### src/rtl/uart_receiver_param.sv
// Oversampled UART receiver with configurable data/parity/stop framing, a single
// output word register with ready/valid handshake, and registered error pulses.
module uart_receiver_param #(
  parameter int DATA_BITS   = 8,
  parameter int PARITY_MODE = 1,
  parameter int STOP_BITS   = 1,
  parameter int OVERSAMPLE  = 16
) (
  input  logic                 clk,
  input  logic                 reset,
  input  logic                 sample_tick,
  input  logic                 rx_in,
  output logic [DATA_BITS-1:0] dout,
  output logic                 dout_valid,
  input  logic                 dout_ready,
  output logic                 parity_err,
  output logic                 frame_err,
  output logic                 overrun_err,
  output logic                 busy
);

  localparam int TW = $clog2(OVERSAMPLE);
  localparam int BW = 4;
  localparam logic [TW-1:0] HALF_LAST  = TW'(OVERSAMPLE / 2 - 1);
  localparam logic [TW-1:0] FULL_LAST  = TW'(OVERSAMPLE - 1);
  localparam logic [BW-1:0] DATA_LAST  = BW'(DATA_BITS - 1);
  localparam logic [BW-1:0] STOP_LAST  = BW'(STOP_BITS - 1);
  localparam logic          PAR_TARGET = (PARITY_MODE == 2);

  typedef enum logic [2:0] {
    S_IDLE,
    S_START,
    S_DATA,
    S_PARITY,
    S_STOP,
    S_BREAK
  } state_t;

  state_t state;
  state_t next_state;

  logic                 sync1;
  logic                 sync2;
  logic                 rxs;
  logic [TW-1:0]        tick_cnt;
  logic [TW-1:0]        tick_last;
  logic [BW-1:0]        bit_cnt;
  logic [DATA_BITS-1:0] shreg;
  logic                 par_bit;
  logic                 half_hit;
  logic                 full_hit;
  logic                 shift_en;
  logic                 par_en;
  logic                 stop_low;
  logic                 frame_done;
  logic                 parity_ok;

  // The synchronizer idles high so reset never looks like a start bit.
  always_ff @(posedge clk or posedge reset) begin
    if (reset) begin
      sync1 <= 1'b1;
      sync2 <= 1'b1;
    end else begin
      sync1 <= rx_in;
      sync2 <= sync1;
    end
  end

  assign rxs       = sync2;
  assign tick_last = (state == S_START) ? HALF_LAST : FULL_LAST;
  assign half_hit  = sample_tick && (tick_cnt == HALF_LAST);
  assign full_hit  = sample_tick && (tick_cnt == FULL_LAST);

  always_ff @(posedge clk or posedge reset) begin
    if (reset) begin
      state <= S_IDLE;
    end else begin
      state <= next_state;
    end
  end

  always_comb begin
    next_state = state;
    unique case (state)
      S_IDLE: begin
        if (sample_tick && !rxs) begin
          next_state = S_START;
        end
      end
      S_START: begin
        if (half_hit) begin
          next_state = rxs ? S_IDLE : S_DATA;
        end
      end
      S_DATA: begin
        if (full_hit && (bit_cnt == DATA_LAST)) begin
          next_state = (PARITY_MODE != 0) ? S_PARITY : S_STOP;
        end
      end
      S_PARITY: begin
        if (full_hit) begin
          next_state = S_STOP;
        end
      end
      S_STOP: begin
        if (full_hit) begin
          if (!rxs) begin
            next_state = S_BREAK;
          end else if (bit_cnt == STOP_LAST) begin
            next_state = S_IDLE;
          end
        end
      end
      S_BREAK: begin
        if (sample_tick && rxs) begin
          next_state = S_IDLE;
        end
      end
      default: next_state = S_IDLE;
    endcase
  end

  always_comb begin
    busy       = (state != S_IDLE);
    shift_en   = (state == S_DATA) && full_hit;
    par_en     = (state == S_PARITY) && full_hit;
    stop_low   = (state == S_STOP) && full_hit && !rxs;
    frame_done = (state == S_STOP) && full_hit && rxs && (bit_cnt == STOP_LAST);
  end

  // Counters restart on every state change and stay parked in IDLE/BREAK.
  always_ff @(posedge clk or posedge reset) begin
    if (reset) begin
      tick_cnt <= '0;
      bit_cnt  <= '0;
    end else if (sample_tick) begin
      if ((state != next_state) || (state == S_IDLE) || (state == S_BREAK)) begin
        tick_cnt <= '0;
        bit_cnt  <= '0;
      end else if (tick_cnt == tick_last) begin
        tick_cnt <= '0;
        bit_cnt  <= bit_cnt + BW'(1);
      end else begin
        tick_cnt <= tick_cnt + TW'(1);
      end
    end
  end

  always_ff @(posedge clk or posedge reset) begin
    if (reset) begin
      shreg   <= '0;
      par_bit <= 1'b0;
    end else begin
      if (shift_en) begin
        shreg <= {rxs, shreg[DATA_BITS-1:1]};
      end
      if (par_en) begin
        par_bit <= rxs;
      end
    end
  end

  assign parity_ok = (PARITY_MODE == 0) || (((^shreg) ^ par_bit) == PAR_TARGET);

  // A good frame only lands when the register is free or being drained this cycle.
  always_ff @(posedge clk or posedge reset) begin
    if (reset) begin
      dout        <= '0;
      dout_valid  <= 1'b0;
      parity_err  <= 1'b0;
      frame_err   <= 1'b0;
      overrun_err <= 1'b0;
    end else begin
      parity_err  <= frame_done && !parity_ok;
      frame_err   <= stop_low;
      overrun_err <= frame_done && parity_ok && dout_valid && !dout_ready;
      if (frame_done && parity_ok && (!dout_valid || dout_ready)) begin
        dout       <= shreg;
        dout_valid <= 1'b1;
      end else if (dout_ready) begin
        dout_valid <= 1'b0;
      end
    end
  end

endmodule

### config.mk
export PLATFORM = ihp-sg13g2
export DESIGN_NAME = uart_receiver_param
export DESIGN_NICKNAME = d
export VERILOG_FILES = /design/src/rtl/uart_receiver_param.sv
export SDC_FILE = /design/constraint.sdc
export NUM_CORES = 1
export LEC_CHECK = 0
export CAP_MARGIN = 20
export CORE_ASPECT_RATIO = 1.2
export CORE_MARGIN = 25
export CORE_UTILIZATION = 55
export CTS_CLUSTER_SIZE = 6
export DETAILED_ROUTE_END_ITERATION = 12
export DONT_BUFFER_PORTS = 1
export PLACE_DENSITY = 0.76
export SETUP_SLACK_MARGIN = 0.1
export SYNTH_ARGS = -nofsm -noshare
export SYNTH_HDL_FRONTEND = slang
export SYNTH_SLANG_ARGS = --single-unit
### constraint.sdc
create_clock -name clk -period 1.1 [get_ports clk]
set_input_delay 0.11 -clock clk [delete_from_list [all_inputs] [get_ports clk]]
set_output_delay 0.11 -clock clk [all_outputs]
set_load 0.05 [all_outputs]
; ---- Word-level counts from Yosys, hierarchy flattened
; Index checks and enable logic that the tools add are counted.
[totals]
ff_bits = 34
latch_bits = 0
ram_bits = 0
romBits = 0
in_bits = 5
out_inout_bits = 13
wordCells = 72
mem_count = 0
[op_classes]
add_sub_neg = 2
mul = 0
n_div = 0
n_lt_le_gt_ge = 0
n_eq_ne = 10
n_shift = 0
muxes = 17
n_bitwise = 2
n_reduce_logical = 29
[ops]
columns = cell, n
row1 = $mux W3, 8
row2 = $mux W4, 5
row3 = $pmux W3 S6, 1
row4 = $logic_and A1 B1 Y1, 16
row5 = $add A4 B1 Y4 const B, 2
row6 = $eq A4 B3 Y1 const B, 2
row7 = $reduce_xor A8 Y1, 1
row8 = $eq A3 B2 Y1 const B, 2
row9 = $eq A3 B3 Y1 const B, 2
row10 = $eq A4 B4 Y1, 1
row11 = $eq A4 B4 Y1 const B, 1
row12 = $logic_not A4 Y1, 1
row13 = $reduce_bool A2 Y1, 2
row14 = $eq A3 B1 Y1 const B, 1
row15 = $logic_not A1 Y1, 3
row16 = $logic_not A3 Y1, 1
row17 = $logic_or A1 B1 Y1, 3
row18 = $ne A3 B3 Y1, 1
row19 = $reduce_bool A3 Y1, 1
row20 = $mux W1, 2
row21 = $mux W2, 1
row22 = $reduce_and A2 Y1, 1
row23 = $not A1 Y1, 1
row24 = $xor A1 B1 Y1, 1

; ---- Longest topological paths before layout
; Gate-level depths: netlist (run 1).
[depth]
ltp_word = 10
mapped_depth = 7
depth_no_buf = 6

; ---- Least setup slack after synthesis (run 1)
; OpenSTA, ideal clock, no wires.
[synth_timing]
path_type = register -> register
startpoint = register tick_cnt[1]
endpoint = register tick_cnt[3]
setup_ps = 131
t_arrival_ps = 1069
t_required_ps = 969
path_slack_ps = -100
stages_incl_launch_ff = 8
cell_sequence = dfrbpq_1 and4_1 buf_8 nand3_1 a21o_2 and3_1 o21ai_1 a22oi_1
[synth_between]
elab_chain_cells = 9
word_cells_on_any_way = 17
cone_classes = add/sub: 1 / eq/ne: 4 / mux: 7 / reduce/logical: 5
[synth_rtl]
columns = element, line_no
row1 = "start, declared", 45  ; logic [TW-1:0] tick_cnt;
row2 = "start signal, assigned", 144  ; tick_cnt <= tick_cnt + TW'(1);
row3 = $eq A4 B4 Y1, 72  ; assign full_hit = sample_tick && (tick_cnt == FULL_LAST);
row4 = $logic_and A1 B1 Y1, 72
row5 = $logic_and A1 B1 Y1, 96  ; if (full_hit && (bit_cnt == DATA_LAST)) begin
row6 = $mux W3, 96
row7 = $pmux W3 S6, 84  ; unique case (state)
row8 = $ne A3 B3 Y1, 137  ; if ((state != next_state) || (state == S_IDLE) || (state == S_BREAK)) begin
row9 = $logic_or A1 B1 Y1 (2 in series), 137
row10 = $mux W4 *, 137
; Mark *: on every way between the ends. The rest lies on a longest branch, timed or not.
; A chain may end at the register's enable or synchronous reset.

; ---- Worst setup path after layout (run 1)
[layout_timing]
startpoint = register tick_cnt[2]
endpoint = register tick_cnt[0]
; The elaborated chain is that of the path after synthesis.

==> results of run 1 <==
==> stage by stage <==
| step | util (%) | total power, mW |
|---|---|---|
| finish | 72.8 | 3.39 |
| floorplan | - | 2.42 |
| CTS | 71.5 | 3.36 |
| global placement | 65.4 | 2.60 |
| detailed placement | 65.4 | 2.65 |
| global route | 72.8 | 3.56 |
==> area by class of cell <==
type / instances / area (sq um) / share of cell area, %
multi-input combinational: 122 / 1470 / 36.7
inverter: 8 / 43.5 / 1.09
clock inverter: 6 / 32.7 / 0.817
timing repair buffer: 74 / 635 / 15.9
clock buffer: 9 / 131 / 3.27
sequential: 34 / 1690 / 42.2
==> cell families (layout without fill, tap and decap cells) <==
kind of cell    after synthesis  in the layout  synth area share, %
compound gates               28             28                 9.50
buf+inv                      16             97                 5.26
mux                          16             16                 9.04
simple gates                 66             66                 18.9
flops                        34             34                 51.9
xor+xnor                     12             12                 5.43
==> timing repair <==
| item | in CTS | in global routing |
|---|---|---|
| pin swaps | 14 | 13 |
| resized for setup | 21 | 7 |
| endpoints found under the hold margin | 3 | 0 |
| hold buffers | 2 | 0 |
| setup buffers | 8 | 4 |
| endpoints found under the setup margin | 29 | 31 |
==> power by group through the flow <==
stage	Clock (mW)	Combinational, mW	Sequential (mW)
6_report	0.607	0.849	1.94
5_1_grt	0.674	0.942	1.95
4_1_cts	0.614	0.821	1.93
3_5_place_dp	0	0.701	1.95
3_3_place_gp	0	0.661	1.94
2_1_floorplan	0	0.482	1.94
==> sequential cells by signal, indices dropped and copies added, names as in the netlist <==
name         cells
frame_err        1
rxs              1
shreg            8
sync1            1
dout_valid       1
dout             8
par_bit          1
overrun_err      1
state            3
tick_cnt         4
parity_err       1
bit_cnt          4
==> layout by cell type, fill, tap and decap left out, drive strengths merged, types with 3 or more instances in the layout <==
| cell type | instances |
|---|---|
| buf | 81 |
| dfrbpq | 34 |
| mux2 | 16 |
| inv | 14 |
| nand2 | 12 |
| nor2 | 12 |
| nand2b | 10 |
| o21ai | 10 |
| xnor2 | 9 |
| a21oi | 7 |
| nand4 | 6 |
| nand3 | 6 |
| a221oi | 6 |
| nor2b | 5 |
| a21o | 4 |
| xor2 | 3 |
==> how the worst max path moves through the flow <==
| stage | start | to | slack, ns | depth (start not counted) |
|---|---|---|---|---|
| finish | tick_cnt[2] | tick_cnt[0] | -0.13 | 7 |
| floorplan | tick_cnt[1] | tick_cnt[3] | -0.05 | 7 |
| CTS | shreg[4] | dout[3] | -0.10 | 7 |
| detailed placement | tick_cnt[1] | tick_cnt[0] | -0.19 | 7 |
| global route | tick_cnt[0] | bit_cnt[3] | -0.20 | 8 |
| global placement | tick_cnt[1] | tick_cnt[3] | -0.1 | 7 |
==> metal layers <==
layer | up-vias | GRT usage [%] | wire length [um] | part of all wire (%)
Metal1 | 788 | - | - | -
Metal2 | 679 | 15.6 | 3490 | 58
Metal3 | 65 | 6.99 | 2180 | 36
Metal4 | 0 | 0 | 346 | 5.8
Metal5 | - | 0 | 0 | 0
==> worst max-delay path, cell delays in order, from the launching register on <==
cell	delay (ns)
dfrbpq_2	0.20
and4_2	0.21
nand3_1	0.08
a21o_2	0.17
and3_1	0.10
o21ai_1	0.13
buf_2	0.14
o21ai_1	0.08
==> results.yml, run 1 <==
clock_tree:
  cts_tree: "built"
  clock_sinks: 34
  cts.clk_slew.worst_paths_ns: 0.04
  insertion_delay_ns: 0.22
  htree_levels: 3
  cts.path.max_buffers: 2
  cts-root-buf: "buf_4"
  cts_buffers: 9
sta:
  setup_violations: 24
  skew_ns: 0.00475
  period_share_pct: 112
  tns_ns: -1.92
  rsz0062_at_grt: "true"
  hold_violations: 0
  worst_slack_ns: -0.135
  final-max-slew-violation-count: 0
  fin_crit_ns: 1.23
  hold_slack_ns: 0.0149
  worst-slew-pin-transition_ns: 0.252
  drv_fanout: 0
  fmax_mhz: 810
  slew_headroom_pct: 89.9
worst_setup_path:
  reg2reg_depth: 7
  cp.required_ns: 1.20
  rr_startpoint: "tick_cnt[2]"
  cp_max_fo: 5
  crit_arrival_ns: 1.34
  cp-start-kind: "flop"
  critical_path_class: "reg2reg"
  r2r_end: "tick_cnt[0]"
  rrSetupSlack_ns: -0.13
  crit_path_end_kind: "flop"
die:
  rows: 21
  die_area_sq_um: 16000
  initial_core_util_pct: 58.5
  core_sq_um: 5490
  taps: 0
  num_io_pins: 18
  die_w_um: 120
  chipHeight_um: 134
finish:
  fin_cells: 253
  antenna_cells: 0
  num-fill-cells: 246
  nets: 254
  design_area_sq_um: 4000
  syn_to_final_growth_pct: 24.5
  drive_above_1_share_pct: 22.5
global_routing:
  grt_overflow_total: 0
  antenna_found_initial: 0
  grt_use_total_pct: 5.40
  grt_pass1_vias: 1500
  grt_pass1_wl_um: 9530
  grt_max_degree: 15
power_and_ir_drop:
  swShare_pct: 25.1
  leakagePower_nw: 119
  share_seq_of_total_power_pct: 57.1
  peakVddDrop_mv: 7.05
  pwr-share-comb_pct: 25.0
  clock_power_share_pct: 17.9
  p_sw_uw: 852
  p_int_mw: 2.54
  power_density_nw_per_um2: 849
place:
  port_buffers: 0
  place_area_sq_um: 3590
  hpwl_um: 4360
  dpl.cell_count: 224
  pre_cts_ws_ns: -0.186
  routabilityCongestion: 0.509
synth:
  netlist_area_sq_um: 3210
  ys_seq_area_share_pct: 51.9
  yosys_warnings: 1
  synth_seq_cells: 34
  syn-instance-count: 172
  yosys-top-cells-area: "dfrbpq_1, mux2_1, xnor2_1"
  syn_nets: 177
  ys_top_cells_by_count: "dfrbpq_1, mux2_1, nand2_1"
  yosysUniqueCellTypes: 30
  syn_avg_cell_area_sq_um: 18.7
  synthFlopType: "dfrbpq_1"
  synth_top_area_share_pct: 51.9
  synth_top_area_cell: "dfrbpq_1"
  yosysMostFrequentCell: "dfrbpq_1"
job:
  drv_cap: 0
routing:
  via_count: 1532
  drcViolationCount: 0
  routed_wl_um: 6010
  post_drt_wl_per_cell_um: 23.8
  routed_via_density: 6.06
  drt_iter0_drc: 135
  drtPass1Iterations: 4
  antenna_left: 0
hold_path:
  hp-class: "in2reg"
  hold_start: "sample_tick"
  hold_path_end: "tick_cnt[2]"
  hold_path_depth: 2
status:
  violations: "negative setup slack"
  status: "complete, but fails checks"
Note: power is estimated with default switching activity, not from simulation.
==> run 2, diff against run 1 <==
--- a/config.mk
+++ b/config.mk
@@ -6,13 +6,15 @@
 export NUM_CORES = 1
 export LEC_CHECK = 0
 export CAP_MARGIN = 20
+export CELL_PAD_IN_SITES_DETAIL_PLACEMENT = 1
+export CELL_PAD_IN_SITES_GLOBAL_PLACEMENT = 2
 export CORE_ASPECT_RATIO = 1.2
 export CORE_MARGIN = 25
-export CORE_UTILIZATION = 55
+export CORE_UTILIZATION = 39
 export CTS_CLUSTER_SIZE = 6
 export DETAILED_ROUTE_END_ITERATION = 12
 export DONT_BUFFER_PORTS = 1
-export PLACE_DENSITY = 0.76
+export PLACE_DENSITY_LB_ADDON = 0.1
 export SETUP_SLACK_MARGIN = 0.1
 export SYNTH_ARGS = -nofsm -noshare
 export SYNTH_HDL_FRONTEND = slang
==> constraint.sdc (replaced) <==
create_clock -name clk -period 1.09 [get_ports clk]
set_input_delay 0.109 -clock clk [delete_from_list [all_inputs] [get_ports clk]]
set_output_delay 0.109 -clock clk [all_outputs]
set_load 0.05 [all_outputs]
==> run 2 against run 1 <==
  * The run still ends with negative setup slack unresolved
  * Global-route usage is 0.43 points lower
  * Worst hold slack worse by 0.0075 ns
  * Worst setup slack worse by 0.049 ns
  * Routed wire length is 11% higher
  * Sequential power hardly changed
  * Utilization is 20 points lower
  * First-iteration DRC count is 14% lower
  * Clock power is 6.6% higher
  * Total power is 4.3% higher
  * Final area is 3.4% higher
  * Non-clock buffer count is 11 higher
==> results.yml, run 2 (synthesis results as in run 1) <==
die:
  rows: 25
  taps: 0
  initial_core_util_pct: 41.4
  chipHeight_um: 149
  num_io_pins: 18
  core_sq_um: 7760
  die_area_sq_um: 19800
  die_w_um: 133
clock_tree:
  clock_sinks: 34
  cts.clk_slew.worst_paths_ns: 0.04
  cts_tree: "built"
  cts_buffers: 9
  htree_levels: 3
  insertion_delay_ns: 0.23
  cts-root-buf: "buf_4"
  cts.path.max_buffers: 2
power_and_ir_drop:
  p_int_mw: 2.65
  peakVddDrop_mv: 8.44
  p_sw_uw: 890
  power_density_nw_per_um2: 856
  swShare_pct: 25.2
  power_mw: 3.54
  share_seq_of_total_power_pct: 54.8
  pwr-share-comb_pct: 26.9
  clock_power_share_pct: 18.3
  leakagePower_nw: 224
routing:
  routed_wl_um: 6660
  via_count: 1517
  drcViolationCount: 0
  drt_iter0_drc: 116
  routed_via_density: 5.72
  post_drt_wl_per_cell_um: 25.1
  antenna_left: 0
  drtPass1Iterations: 4
place:
  pre_cts_ws_ns: -0.177
  port_buffers: 0
  hpwl_um: 4890
  routabilityCongestion: 0.494
finish:
  mostFrequentLayoutCells: "buf_1, dfrbpq_1, buf_2, mux2_1, inv_1"
  drive_above_1_share_pct: 21.9
  multi_input_comb_area_sq_um: 1420
  reg_top3: "dout x8, shreg x8"
  syn_to_final_growth_pct: 28.7
  num-fill-cells: 521
  register_area_sq_um: 1680
  antenna_cells: 0
  layout_commonest_cell: "buf_1"
  nets: 265
global_routing:
  antenna_found_initial: 0
  grt_max_degree: 14
  grt_overflow_total: 0
  grt_pass1_vias: 1653
  grt_use_total_pct: 4.97
  grt_pass1_wl_um: 10800
sta:
  setup_violations: 30
  slew_headroom_pct: 90.1
  worst-slew-pin-transition_ns: 0.248
  fin_crit_ns: 1.27
  fmax_mhz: 785
  final-max-slew-violation-count: 0
  worst_slack_ns: -0.183
  rsz0062_at_grt: "true"
  skew_ns: 0.00977
  drv_fanout: 0
  period_share_pct: 117
  hold_violations: 0
worst_setup_path:
  cp.required_ns: 1.19
  critical_path_class: "reg2reg"
  cp_max_fo: 8
  cp_slowest_cell: "dfrbpq_2"
  cpPeakStageDelay_ns: 0.19
  cpMostUsedCell: "xnor2_1"
  crit_arrival_ns: 1.38
  worstPathCellList: "xnor2_1 -> xnor2_1 -> xnor2_1 -> xnor2_1 -> nand4_1 -> buf_4 -> mux2_1"
  crit_path_end_kind: "flop"
  cp-start-kind: "flop"
status:
  violations: "negative setup slack"
  status: "complete, but fails checks"
hold_path:
  hp-class: "in2reg"
job:
  drv_cap: 0
run 2: path summary, 6_finish.rpt:
check | from | to | slack (ns) | cells past startpoint
worst max-delay path | shreg[0] | dout[3] | -0.18 | 7
worst min-delay path | sample_tick | tick_cnt[2] | 0.007 | 2
worst max register to register | shreg[0] | dout[3] | -0.18 | 7
worst min register to register | sync1 | rxs | 0.21 | 0
max in group asynchronous | reset | shreg[3] | 0.68 | 3
min in group asynchronous | reset | state[1] | 0.12 | 2
run 2: per-stage QoR:
stage	hold slack, ns	area (sq um)	setup TNS [ns]	util (%)	std cells
after global placement	0.161	3640	-2.26	46.9	230
after global routing	0.00382	4130	-6.40	53.3	265
after detailed placement	0.166	3640	-2.93	46.9	230
after CTS	0.000253	4010	-3.34	51.7	260
after floorplan	0.160	3220	-0.375	-	172
final	0.00742	4130	-3.95	53.3	265
run 2: what timing repair did:
item / CTS / global route
hold endpoints to repair: 4 / 1
pin swaps: 17 / 12
setup buffers: 12 / 4
hold buffers: 2 / 1
endpoints found under the setup margin: 30 / 30
gates resized for setup: 21 / 11
run 2: area by class of cell:
cell class / instances / area share (%)
Clock buffer: 10 / 3.34
Clock inverter: 6 / 0.791
Inverter: 8 / 1.05
Multi-Input combinational cell: 122 / 34.4
Sequential cell: 34 / 40.8
Timing Repair Buffer: 85 / 19.6
run 2: power by group through the flow:
stage / combinational, mW / clock, mW / sequential (mW)
2_1_floorplan: 0.487 / 0 / 1.95
3_3_place_gp: 0.758 / 0 / 1.95
3_5_place_dp: 0.791 / 0 / 1.95
4_1_cts: 0.890 / 0.666 / 1.94
5_1_grt: 1.05 / 0.727 / 1.95
6_report: 0.950 / 0.647 / 1.94
run 2: metal layers:
layer / part of all wire, % / routed length (um) / global-route usage (%) / up-vias
Metal1: - / - / - / 813
Metal2: 65 / 4300 / 14.7 / 680
Metal3: 34 / 2240 / 6.13 / 24
Metal4: 1.8 / 122 / 0.188 / 0
Metal5: 0 / 0 / 0 / -
run 2: worst max-delay path: cells and delay by family (launching register included):
kind	cells	cell delay (ns)
AND/OR/NAND/NOR	1	0.15
flip-flops	1	0.19
multiplexers	1	0.15
buffers and inverters	1	0.14
XOR/XNOR	4	0.53
